==> config.mk <==
export PLATFORM = ihp-sg13g2
export DESIGN_NAME = register_file
export DESIGN_NICKNAME = d
export VERILOG_FILES = /design/src/rtl/register_file_pkg.sv /design/src/rtl/register_file_mux_8way.sv /design/src/rtl/register_file.sv
export SDC_FILE = /design/constraint.sdc
export NUM_CORES = 1
export LEC_CHECK = 0
export BUFFER_PORTS_ARGS = -buffer_cell sg13g2_buf_2
export CAP_MARGIN = 20
export CORE_MARGIN = 22
export CORE_UTILIZATION = 45
export CTS_CLUSTER_SIZE = 5
export DETAILED_ROUTE_END_ITERATION = 12
export PLACE_DENSITY_LB_ADDON = 0.2
export SETUP_SLACK_MARGIN = 0.02
export SKIP_LAST_GASP = 1
export SLEW_MARGIN = 0
export SYNTH_ARGS = -nofsm -noshare
export SYNTH_HDL_FRONTEND = slang
export SYNTH_SLANG_ARGS = --single-unit
==> constraint.sdc <==
create_clock -name clk -period 3.2 [get_ports clk]
set_input_delay 0.64 -clock clk [delete_from_list [all_inputs] [get_ports clk]]
set_output_delay 0.64 -clock clk [all_outputs]
set_load 0.03 [all_outputs]
==> src/rtl/register_file_pkg.sv <==
// Shared widths, register indices and the r7 update-op decode for the register file.
package register_file_pkg;

  localparam int DATA_W     = 8;
  localparam int REG_ADDR_W = 3;
  localparam int NUM_REGS   = 8;

  typedef logic [DATA_W-1:0]     data_t;
  typedef logic [REG_ADDR_W-1:0] addr_t;

  localparam addr_t REG_SP           = 3'd7;
  localparam data_t SP_RESET_DEFAULT = 8'hFF;

  typedef enum logic [1:0] {
    SP_HOLD = 2'd0,
    SP_LOAD = 2'd1,
    SP_INC  = 2'd2,
    SP_DEC  = 2'd3
  } sp_op_e;

  // A write to r7 outranks stack arithmetic; inc together with dec cancels out.
  function automatic sp_op_e sp_op_decode(input logic wr_sp, input logic inc, input logic dec);
    sp_op_e op;
    casez ({wr_sp, inc, dec})
      3'b1??:  op = SP_LOAD;
      3'b010:  op = SP_INC;
      3'b001:  op = SP_DEC;
      default: op = SP_HOLD;
    endcase
    return op;
  endfunction

endpackage

==> src/rtl/register_file_mux_8way.sv <==
// Eight-input operand select used by each register file read port.
module mux_8way
  import register_file_pkg::*;
(
  input  data_t opts [NUM_REGS],
  input  addr_t sel,
  output data_t result
);

  // Select one of the eight register values.
  always_comb begin
    result = opts[0];
    case (sel)
      3'd0:    result = opts[0];
      3'd1:    result = opts[1];
      3'd2:    result = opts[2];
      3'd3:    result = opts[3];
      3'd4:    result = opts[4];
      3'd5:    result = opts[5];
      3'd6:    result = opts[6];
      3'd7:    result = opts[7];
      default: result = opts[0];
    endcase
  end

endmodule

==> src/rtl/register_file.sv <==
// Eight 8-bit registers with r7 as stack pointer: one write port, two bypassed read ports.
module register_file
  import register_file_pkg::*;
#(
  parameter data_t SP_RESET = SP_RESET_DEFAULT,
  parameter bit    BYPASS   = 1'b1
) (
  input  logic              clk,
  input  logic              rst_n,
  input  logic              wr_en,
  input  logic [2:0]        wr_addr,
  input  logic [DATA_W-1:0] wr_data,
  input  logic [2:0]        rd_addr_a,
  output logic [DATA_W-1:0] rd_data_a,
  input  logic [2:0]        rd_addr_b,
  output logic [DATA_W-1:0] rd_data_b,
  input  logic              sp_inc,
  input  logic              sp_dec,
  output logic [DATA_W-1:0] sp_out
);

  data_t  regs_r [NUM_REGS];
  data_t  r7_next_s;
  sp_op_e sp_op_s;
  logic   wr_sp_s;
  data_t  mux_a_s;
  data_t  mux_b_s;

  // Next value of r7 from write / increment / decrement requests.
  always_comb begin
    wr_sp_s   = wr_en && (wr_addr == REG_SP);
    sp_op_s   = sp_op_decode(wr_sp_s, sp_inc, sp_dec);
    r7_next_s = regs_r[REG_SP];
    case (sp_op_s)
      SP_LOAD: r7_next_s = wr_data;
      SP_INC:  r7_next_s = regs_r[REG_SP] + 8'd1;
      SP_DEC:  r7_next_s = regs_r[REG_SP] - 8'd1;
      SP_HOLD: r7_next_s = regs_r[REG_SP];
      default: r7_next_s = regs_r[REG_SP];
    endcase
  end

  // Register storage; r7 takes its own next-state path.
  always_ff @(posedge clk or negedge rst_n) begin
    if (!rst_n) begin
      for (int i = 0; i < NUM_REGS - 1; i++) begin
        regs_r[i] <= 8'h00;
      end
      regs_r[REG_SP] <= SP_RESET;
    end else begin
      for (int i = 0; i < NUM_REGS - 1; i++) begin
        if (wr_en && (wr_addr == addr_t'(i))) begin
          regs_r[i] <= wr_data;
        end
      end
      regs_r[REG_SP] <= r7_next_s;
    end
  end

  mux_8way u_mux_a (
    .opts   (regs_r),
    .sel    (rd_addr_a),
    .result (mux_a_s)
  );

  mux_8way u_mux_b (
    .opts   (regs_r),
    .sel    (rd_addr_b),
    .result (mux_b_s)
  );

  // Same-cycle write forwarding; held off during reset so reads show reset contents.
  always_comb begin
    if (BYPASS && rst_n && wr_en && (wr_addr == rd_addr_a)) begin
      rd_data_a = wr_data;
    end else begin
      rd_data_a = mux_a_s;
    end
    if (BYPASS && rst_n && wr_en && (wr_addr == rd_addr_b)) begin
      rd_data_b = wr_data;
    end else begin
      rd_data_b = mux_b_s;
    end
  end

  assign sp_out = regs_r[REG_SP];

endmodule

======== Word-level counts from Yosys, hierarchy flattened ========
Cells that the tools add are included.
word-level totals
  output and inout port bits .............. 24
  register bits ........................... 64
  input port bits ......................... 22
  logic and storage cells ................. 59
cells by class
  mux-type cells .......................... 6
  equal/unequal tests ..................... 28
  reduce and logical (&&, ||, !) cells .... 15
  add/sub/neg operators ................... 2
operator list
  cell                 count
  $pmux 8 s8           2
  $eq 3x3->1 const B   12
  $pmux 8 s3           1
  $eq 3x2->1 const B   7
  $mux 8               2
  $eq 3x1->1 const B   4
  $logic_and 1x1->1    11
  $logic_not 3->1      3
  $add 8x1->8 const B  1
  $sub 8x1->8 const B  1
  $eq 3x3->1           2
  $pmux 2 s3           1
  $eq 2x2->1 const B   2
  $eq 2x1->1 const B   1
  $logic_not 2->1      1

======== Depth between registers and ports, before layout ========
Gate-level depths: netlist (run 1).
  depth after elaboration ................. 6
  gate-level depth with buffers ........... 7
  mapped depth without buffers ............ 4

======== Modules after synthesis ========
Synthesis (run 1) repeated with hierarchy kept, for this count alone.
unflattened totals
  cell total of the unflattened synthesis .. 348
  area, all modules ....................... 7,440.1 um^2
by module, submodules not included
  module         cells an instance  area an instance (um^2)  instances  sequential area each (um^2)
  register_file  236                5,463.0                  1          3,135.3
  mux_8way       56                 988.5                    2          0.0

======== Worst setup path after synthesis (run 1) ========
Ideal clock, no wire load.
  path kind ............................... input -> output
  from .................................... input port rd_addr_b[2]
  to ...................................... output port rd_data_b[5]
  data arrival time ....................... 1,478 ps
  stages .................................. 5
  setup slack ............................. 1,082 ps
  data required time ...................... 2,560 ps
  cells stage by stage .................... buf_4 > buf_2 > mux2_1 > mux4_1 > a22oi_1
between the ends
  longest elaborated chain between the ends .. 3
  elaborated cells between the ends (all ways) .. 12
  those cells by class .................... eq/ne: 8; mux: 2; reduce/logical: 2
RTL lines
  item                                                    line                                               text
  start: declaration                                      register_file.sv:15                                input logic [2:0] rd_addr_b,
  $eq 3x3->1, or another cell as far along                register_file_mux_8way.sv:13                       case (sel)
  $pmux 8 s8 / $logic_and 1x1->1 (equally long branches)  register_file_mux_8way.sv:13, register_file.sv:79
  $mux 8 *                                                register_file.sv:79                                if (BYPASS && rst_n && wr_en && (wr_addr == rd_addr_b)) begin
  end: declaration                                        register_file.sv:16                                output logic [DATA_W-1:0] rd_data_b,
Mark *: on every way between the ends. The rest lies on a longest branch, timed or not.

======== Worst setup path after layout (run 1) ========
  from .................................... input port rd_addr_b[2]
  to ...................................... output port rd_data_b[0]
The elaborated chain is that of the path after synthesis.

==> results of run 1 <==
==> flip-flops by register name, indices dropped and copies added (netlist names) <==
register and flops:
regs_r 56, sp_out 8
==> cell families after synthesis <==
| logic type | synth area share |
|---|---|
| xor gates and xnor gates | 0.0153 |
| muxes | 0.225 |
| buffers and inverters | 0.0836 |
| and+or+nand+nor | 0.147 |
| DFF | 0.414 |
| AOI/OAI and AO/OA | 0.115 |
==> worst max-delay path, stage by stage <==
cell and delay [ns]:
buf_2 0.06, buf_1 0.29, buf_1 0.29, mux4_1 0.28, and2_1 0.08, a21oi_1 0.07, o21ai_1 0.07, buf_2 0.15
==> layer usage <==
layer,GRT usage,vias up,part of all wire
Metal5,0,-,0.00094
Metal3,0.132,68,0.49
Metal1,-,1662,-
Metal4,0.00209,2,0.022
Metal2,0.178,1618,0.49
==> power by group through the flow <==
| stage | Combinational, mW | Clock, mW | Sequential (mW) |
|---|---|---|---|
| after floorplan | 0.492 | 0 | 1.39 |
| after global placement | 0.608 | 0 | 1.44 |
| after detailed placement | 0.614 | 0 | 1.45 |
| after CTS | 0.619 | 0.608 | 1.44 |
| after global routing | 0.667 | 0.641 | 1.46 |
| final | 0.614 | 0.602 | 1.44 |
==> worst max-delay path by stage <==
stage / cells past startpoint / startpoint / endpoint
after floorplan: 5 / rd_addr_b[2] / rd_data_b[5]
after global placement: 8 / rd_addr_b[2] / rd_data_b[0]
after detailed placement: 8 / rd_addr_b[2] / rd_data_b[0]
after CTS: 8 / rd_addr_b[2] / rd_data_b[0]
after global routing: 8 / rd_addr_b[2] / rd_data_b[0]
final: 8 / rd_addr_b[2] / rd_data_b[0]
==> final cells by class <==
type,instances,area (um2),area share
multi-input combinational,290,3800,0.468
sequential,64,3140,0.386
timing repair buffer,81,673,0.0829
clock buffer,17,392,0.0483
inverter,20,114,0.0141
==> layout by cell type (no fill, tap or decap), types with 2 or more instances in the layout <==
cell type and count:
mux4_1 17, xnor2_1 2, dfrbpq_1 64, o21ai_1 32, nand4_1 6, nand3_1 11
nor2_2 2, nand2_2 2, nand2b_1 11, nor2_1 14, inv_1 19, and2_1 13
a21oi_1 21, nand3b_1 2, and3_1 2, nand2_1 35, and4_1 3, mux2_1 58
a221oi_1 12, nor2b_1 15, xor2_1 6, buf_8 16, a22oi_1 12, a21o_1 7
buf_1 34, nor4_2 2, buf_2 47
==> summary.txt, run 1 <==
Worst setup path
  – Worst EP required: roughly 2.6 ns
  – Crit path capture type: primary output
  – Worst R2R Setup Slack: 2.08 ns
  – Critical Path AT: ~1.9 ns
  – Max Fanout on Critical Path: 8
  – Worst R2R Start: sp_out[0]
  – Startpoint types: primary input
  – FF-to-FF End: sp_out[7]
  – CP Class: in -> out
  – R2R depth: 4

Layout
  – Post-route insts no fill: 472
  – Fin util: 0.487
  – ANT cells: 0
  – Nets: 496
  – P&R area growth vs syn: 7.21%
  – Layout cell share with drive strength beyond 1: 0.150
  – Fill cells: 967
  – Final instance area: about 0.008 mm2

Worst hold path
  – Hold_sp: regs_r[57]
  – Min-Delay Path Depth: 2
  – Endpoint, Worst Hold: regs_r[57]
  – Hold WC Path Type: reg -> reg

Floorplanning
  – Starting density of the core: 0.455
  – Number of top-level pins: 46
  – Die ar.: roughly 0.030 mm2
  – Die width: ~170 um
  – Die Y: 174 um
  – Core area: 0.0167 mm2
  – Tap cell count: 0
  – Row count: 34

Pwr
  – Switching share of power: 0.251
  – Sw power: about 0.67 mW
  – Flop pwr share: 0.542
  – PD cells: around 330 mW/mm2
  – Internal: 1.99 mW
  – Pleak: approximately 580 nW
  – Logic pwr share: 0.231
  – Clock Power Share: 0.227
  – Peak supply drop: 0.00333 V
  – Total Power: 2.66 mW

STA
  – Final Cycle Share: 0.800
  – Max Slew Vio Count: 0
  – Fin Setup TNS: 0 ns
  – Max Clk Rate: 391 MHz
  – RSZ-0062 raised after global routing: false
  – Endpoints failing setup: 0
  – Max-fanout violation count: 1
  – Tmin final: 2.56 ns
  – Tightest Pin Transition: 0.785 ns
  – Worst Setup Slack, final: 0.639 ns
  – Final Hold Viols: 0
  – Clk_skew: 0.00657 ns
  – Fin Hold WS: 0.304 ns
  – Worst slew margin: 0.687

Clocking
  – CTS tree: done
  – Clock Latency Late Sink: 0.33 ns
  – Root buffer cell: buf_4
  – Hold-fix buffers, CTS: 0
  – Clock sinks: 64
  – # H-tree levels: 4
  – Clock Path Buffers: 2
  – Clk slew on worst S/H paths: approximately 0.030 ns
  – Setup Fix Bufs, Post-CTS: 0
  – Number of buffers created by CTS: 17
  – CTS resizes: 0

Logic synthesis
  – Most numerous cell in the Yosys netlist: dfrbpq_1
  – Syn_nets: 446
  – Register bit total from synthesis: 64
  – Synth area leader: dfrbpq_1
  – Synthesized area per cell: about 18 um2
  – Top-area cell type share of the netlist area: 0.414
  – Synth Flop Type: dfrbpq_1
  – Synthesized area: roughly 0.0076 mm2
  – Cell count after synthesis: 424
  – Synth area leaders: dfrbpq_1 41%, mux2_1 14%, mux4_1 8.6%
  – Sequential element share of the synthesized area: 0.414
  – Syn. warnings: 1
  – Cell variety after synth: 35
  – Synth cell count leaders: 64 x dfrbpq_1, 58 x mux2_1, 35 x nand2_1

Status
  – Status: finished, violations left
  – Failing checks: max-fanout violations

Detailed routing
  – DR WL Metal3: roughly 8.3 mm
  – WL final: 17.0 mm
  – Routed vias: roughly 3400
  – DR pass1 iterations: 4
  – Number of vias per cell: 7.10
  – DR WL Metal4: 380 um
  – # DRC: 0
  – Wire length per cell: 35.9 um
  – Metal2 Wirelength: 8.28 mm
  – DRT iter0 DRCs: approximately 160
  – Final ANT Viol Nets: 0

Global routing
  – First-pass GRT wire length: between 20 and 30 mm
  – Initial antenna violation count: 0
  – Largest net degree at the start of global routing: 17
  – Grt total ovfl: 0
  – Tot GR Track Use: 0.0768
  – Number of global-route vias before repair: 3523

Placed design
  – Dpl ws: about 0.65 ns
  – Cell area after placement: 0.00773 mm2
  – # port buffers: 45
  – HPWL reported at the end of detailed placement: about 13 mm
  – Post-Place Cells: around 460
  – Final GP Congestion: just over 0.5

Flow run
  – Maximum Capacitance Violations: 0
No activity file was read; power rests on OpenSTA's default activity.
==> run 2: changes to the inputs <==
ABC_AREA = 1   (was not set)
clock period = 2.2 ns   (was 3.2 ns; I/O delays follow)
==> summary.txt, run 2 <==
Detailed routing
  – DRT iter0 DRCs: 377
  – DR WL Metal3: between 7 and 8 mm
  – Number of vias per cell: 6.86
  – Routed vias: around 3900
  – DR WL Metal4: 1.07 mm
  – WL final: about 16 mm
  – Metal2 Wirelength: 7.88 mm
  – DR pass1 iterations: 4
  – # DRC: 0
  – Wire length per cell: 29.2 um
  – Final ANT Viol Nets: 0

Status
  – Failing checks: max-fanout violations
  – Status: finished, violations left

STA
  – Worst slew margin: 0.767
  – Clk_skew: 0.00110 ns
  – Max Clk Rate: 520 MHz
  – Endpoints failing setup: 0
  – Tightest Pin Transition: 0.584 ns
  – Fin Hold WS: roughly 0.28 ns
  – Max-fanout violation count: 1
  – Fin Setup TNS: 0 ns
  – Final Hold Viols: 0
  – Final Cycle Share: 0.875
  – Worst Setup Slack, final: about 0.28 ns
  – Tmin final: 1.92 ns
  – Max Slew Vio Count: 0
  – RSZ-0062 raised after global routing: false

Layout
  – ANT cells: 0
  – P&R area growth vs syn: 13.0%
  – Post-route insts no fill: 562
  – Most frequent cells in the layout: 102 x nand2_1, 65 x o21ai_1, 64 x dfrbpq_1
  – Biggest register: regs_r
  – Nets: 586
  – Most common cell after layout, fill and taps aside: nand2_1
  – Layout cell share with drive strength beyond 1: 0.132
  – Max FFs per register: 56
  – Fin util: 0.519

Clocking
  – Number of buffers created by CTS: 17
  – CTS resizes: 0
  – Root buffer cell: buf_4
  – Clock Path Buffers: 2
  – # H-tree levels: 4
  – Clk slew on worst S/H paths: 0.03 ns
  – CTS tree: done
  – Clock Latency Late Sink: 0.33 ns
  – Setup Fix Bufs, Post-CTS: 0
  – Hold-fix buffers, CTS: 0
  – Clock sinks: 64

Worst setup path
  – Critical Path AT: 1.48 ns
  – Crit path capture type: primary output
  – CP Class: in -> out
  – Max Fanout on Critical Path: 8
  – Startpoint types: primary input
  – Worst EP required: 1.76 ns

Pwr
  – Flop pwr share: 0.537
  – Internal: 2.76 mW
  – Sw power: 1.03 mW
  – Pleak: roughly 480 nW
  – Peak supply drop: 0.0105 V
  – Logic pwr share: 0.233
  – Clock Power Share: 0.230
  – Switching share of power: 0.271
  – PD cells: roughly 500 mW/mm2

Placed design
  – # port buffers: 45
  – Post-Place Cells: between 500 and 600
  – Dpl ws: 0.267 ns
  – Final GP Congestion: 0.514
  – HPWL reported at the end of detailed placement: 13.1 mm

Floorplanning
  – Core area: around 0.015 mm2
  – Tap cell count: 0
  – Number of top-level pins: 46
  – Die width: ~170 um
  – Die ar.: 0.0278 mm2
  – Starting density of the core: 0.459
  – Row count: 32
  – Die Y: 167 um

Flow run
  – Maximum Capacitance Violations: 0

Logic synthesis
  – Synthesized area per cell: roughly 14 um2
  – Synth Flop Type: dfrbpq_1
  – Cell variety after synth: 24
  – Register bit total from synthesis: 64
  – Synth cell count leaders: 102 x nand2_1, 65 x o21ai_1, 64 x dfrbpq_1
  – Top-area cell type share of the netlist area: 0.462
  – Synth area leaders: dfrbpq_1 46%, nand2_1 11%, a22oi_1 9.3%
  – Syn. warnings: 1
  – Syn_nets: 506
  – Synth area leader: dfrbpq_1
  – Sequential element share of the synthesized area: 0.462
  – Cell count after synthesis: about 480
  – Most numerous cell in the Yosys netlist: nand2_1
  – Synthesized area: 0.00679 mm2

Global routing
  – Tot GR Track Use: 0.0812
  – Number of global-route vias before repair: 3774
  – First-pass GRT wire length: roughly 26 mm
  – Largest net degree at the start of global routing: 17
  – Grt total ovfl: 0
  – Initial antenna violation count: 0

Worst hold path
  – Hold WC Path Type: in -> reg
==> run 2: cell types whose count changed in the layout (fill, tap and decap cells not counted), sizes merged, moves of 11 or more <==
cell,previous run,this run
mux4,17,0
mux2,58,0
nor2,16,28
inv,20,47
a22oi,12,58
nand2,37,110
o21ai,32,65
nor2b,15,4
and2,13,2
==> run 2: final timing paths <==
kind	from	endpoint	slack [ns]	depth (start not counted)
max	wr_addr[1]	rd_data_b[1]	0.28	9
min	wr_data[2]	regs_r[18]	0.28	3
max reg2reg	sp_out[1]	sp_out[6]	0.78	13
min reg2reg	sp_out[7]	sp_out[7]	0.29	2
max in group asynchronous	rst_n	regs_r[14]	0.84	5
min in group asynchronous	rst_n	regs_r[18]	0.34	1
==> run 2: power by group through the flow <==
stage,clock (mW),combinational [mW],sequential [mW]
detailed placement,0,0.884,2.04
floorplan,0,0.640,1.99
global placement,0,0.862,2.04
global route,0.938,0.983,2.05
CTS,0.884,0.886,2.03
finish,0.873,0.883,2.03
==> run 2: worst max-delay path, stage by stage <==
cell      delay [ns]
buf_2           0.09
inv_1           0.06
nand2_1         0.05
a221oi_1        0.12
nand2_1         0.22
buf_1           0.20
nand2_1         0.07
o21ai_1         0.08
buf_2           0.14
==> run 2: final cells by class <==
type | count | area (um2)
fill | 884 | 7130
multi-input combinational | 347 | 3170
timing repair buffer | 87 | 715
clock buffer | 17 | 392
inverter | 47 | 261
sequential | 64 | 3140
==> run 2: metrics by stage <==
stage	power (mW)	cell area, um2
global placement	2.90	7280
CTS	3.80	7680
finish	3.79	7680
detailed placement	2.92	7280
global route	3.97	7680
floorplan	2.63	6790
==> run 2: routing by layer <==
layer,global-route usage,share of wire
Metal5,0,0.0029
Metal4,0.00259,0.065
Metal3,0.126,0.45
Metal2,0.206,0.48
==> run 2: kinds of logic after synthesis <==
family | synth area share
buffers and inverters | 0.0711
and+or+nand+nor | 0.218
AOI/OAI and AO/OA | 0.221
xor gates and xnor gates | 0.0278
DFF | 0.462
==> run 3: changes to the inputs <==
ABC_AREA = not set   (was 1)
==> summary.txt, run 3 (synthesized netlist as in run 1, its figures left out) <==
Floorplanning
  – Core area: 0.0167 mm2
  – Number of top-level pins: 46
  – Die width: between 150 and 200 um
  – Die Y: 174 um
  – Starting density of the core: 0.455
  – Tap cell count: 0
  – Die ar.: between 0.03 and 0.04 mm2
  – Row count: 34

Clocking
  – # H-tree levels: 4
  – Clock sinks: 64
  – CTS tree: done
  – Number of buffers created by CTS: 17
  – Root buffer cell: buf_4
  – Hold-fix buffers, CTS: 0
  – Clk slew on worst S/H paths: roughly 0.030 ns
  – Clock Latency Late Sink: 0.33 ns
  – Setup Fix Bufs, Post-CTS: 0
  – CTS resizes: 0
  – Clock Path Buffers: 2

Layout
  – ANT cells: 0
  – P&R area growth vs syn: 8.91%
  – Nets: between 500 and 600
  – Post-route insts no fill: roughly 490
  – Layout cell share with drive strength beyond 1: 0.154
  – Biggest register: regs_r
  – Max FFs per register: 56
  – Multi-input gate area: 0.00380 mm2
  – Most common cell after layout, fill and taps aside: dfrbpq_1
  – Most frequent cells in the layout: 64 x dfrbpq_1, 58 x mux2_1, 49 x buf_2
  – Fin util: 0.495
  – Fill cells: 951
  – FF/Latch Area: ~0.0031 mm2

Worst setup path
  – Worst R2R Setup Slack: 1.13 ns
  – Critical path cell sequence: buf_2 -> buf_1 -> nor2b_1 -> a221oi_1 -> o21ai_1 -> mux2_1 -> buf_2
  – Worst EP required: 1.76 ns
  – Most numerous cell on the critical path: buf_2
  – CP Class: in -> out
  – Crit path capture type: primary output
  – Critical Path AT: approximately 1.6 ns
  – Largest stage delay on the critical path: roughly 0.31 ns
  – Worst R2R Start: sp_out[0]
  – R2R depth: 4
  – Critical path startpoint: rd_addr_a[2]
  – Slowest CP cell: nor2b_1
  – Max Fanout on Critical Path: 8
  – FF-to-FF End: sp_out[7]
  – CP Capture Point: rd_data_a[7]
  – Startpoint types: primary input

Detailed routing
  – Routed vias: around 3500
  – Final ANT Viol Nets: 0
  – # DRC: 0
  – WL final: 17.6 mm
  – DRT iter0 DRCs: 212
  – Wire length per cell: 36.2 um
  – DR pass1 iterations: 5
  – Number of vias per cell: 7.20

Pwr
  – PD cells: 470 mW/mm2
  – Pleak: about 580 nW
  – Total Power: roughly 3.9 mW
  – Peak supply drop: approximately 0.016 V

STA
  – Tightest Pin Transition: 0.445 ns
  – RSZ-0062 raised after global routing: false
  – Max-fanout violation count: 1
  – Clk_skew: 0.00238 ns
  – Final Cycle Share: 0.913
  – Max Clk Rate: roughly 500 MHz
  – Final Hold Viols: 0
  – Worst slew margin: 0.823
  – Max Slew Vio Count: 0
  – Tmin final: 2.01 ns
  – Fin Hold WS: 0.301 ns
  – Fin Setup TNS: 0 ns
  – Endpoints failing setup: 0

Status
  – Failing checks: max-fanout violations
  – Status: finished, violations left

Global routing
  – Initial antenna violation count: 0
  – Largest net degree at the start of global routing: 17
  – Number of global-route vias before repair: around 3500
  – Grt total ovfl: 0
  – Tot GR Track Use: 0.0790
  – First-pass GRT wire length: 26.1 mm

Placed design
  – HPWL reported at the end of detailed placement: approximately 14 mm
  – # port buffers: 45
  – Post-Place Cells: 469
  – Final GP Congestion: 0.503

Worst hold path
  – Hold WC Path Type: reg -> reg

Flow run
  – Maximum Capacitance Violations: 0
run 3: changes by cell type in the layout (fill, tap and decap cells not counted), sizes merged, moves of 11 or more:
cell   change
nand2     -73
nor2      -12
a22oi     -46
and2      +11
inv       -27
mux2      +58
nor2b     +11
o21ai     -33
mux4      +17
run 3: layout make-up:
class | instances | share of cell area
multi-input combinational | 290 | 0.461
sequential | 64 | 0.380
timing repair buffer | 95 | 0.0972
clock buffer | 17 | 0.0475
inverter | 20 | 0.0139
run 3: worst max-delay path: cells and delay by family:
family          cells  cell delay, ns
mux                 1            0.14
compound gates      2            0.29
buf+inv             3            0.39
simple gates        1            0.31
run 3: metrics by stage:
step	setup slack, ns	cell area (um2)
3_3_place_gp	0.274	7850
3_5_place_dp	0.223	7850
2_1_floorplan	0.482	7570
6_report	0.191	8250
4_1_cts	0.219	8250
5_1_grt	0.101	8250
run 3: how the worst min path moves through the flow:
stage	start	end	slack [ns]	cells after the start
3_3_place_gp	regs_r[57]	regs_r[57]	0.29	2
6_report	regs_r[44]	regs_r[44]	0.30	2
3_5_place_dp	regs_r[61]	regs_r[61]	0.29	2
5_1_grt	regs_r[61]	regs_r[61]	0.32	2
4_1_cts	regs_r[61]	regs_r[61]	0.30	2
2_1_floorplan	regs_r[57]	regs_r[57]	0.27	2
run 3: routing by layer:
| metal | vias up | wire, um | share of wire | GRT usage |
|---|---|---|---|---|
| Metal5 | - | 20 | 0.0011 | 0 |
| Metal4 | 3 | 697 | 0.040 | 0 |
| Metal3 | 123 | 8420 | 0.48 | 0.135 |
| Metal2 | 1683 | 8460 | 0.48 | 0.186 |
| Metal1 | 1690 | - | - | - |
run 3: report_power, final:
group	total, mW	switching [mW]	internal, mW
Sequential	2.09	0.169	1.92
Combinational	0.908	0.484	0.425
Clock	0.877	0.329	0.547
Total	3.88	0.982	2.90
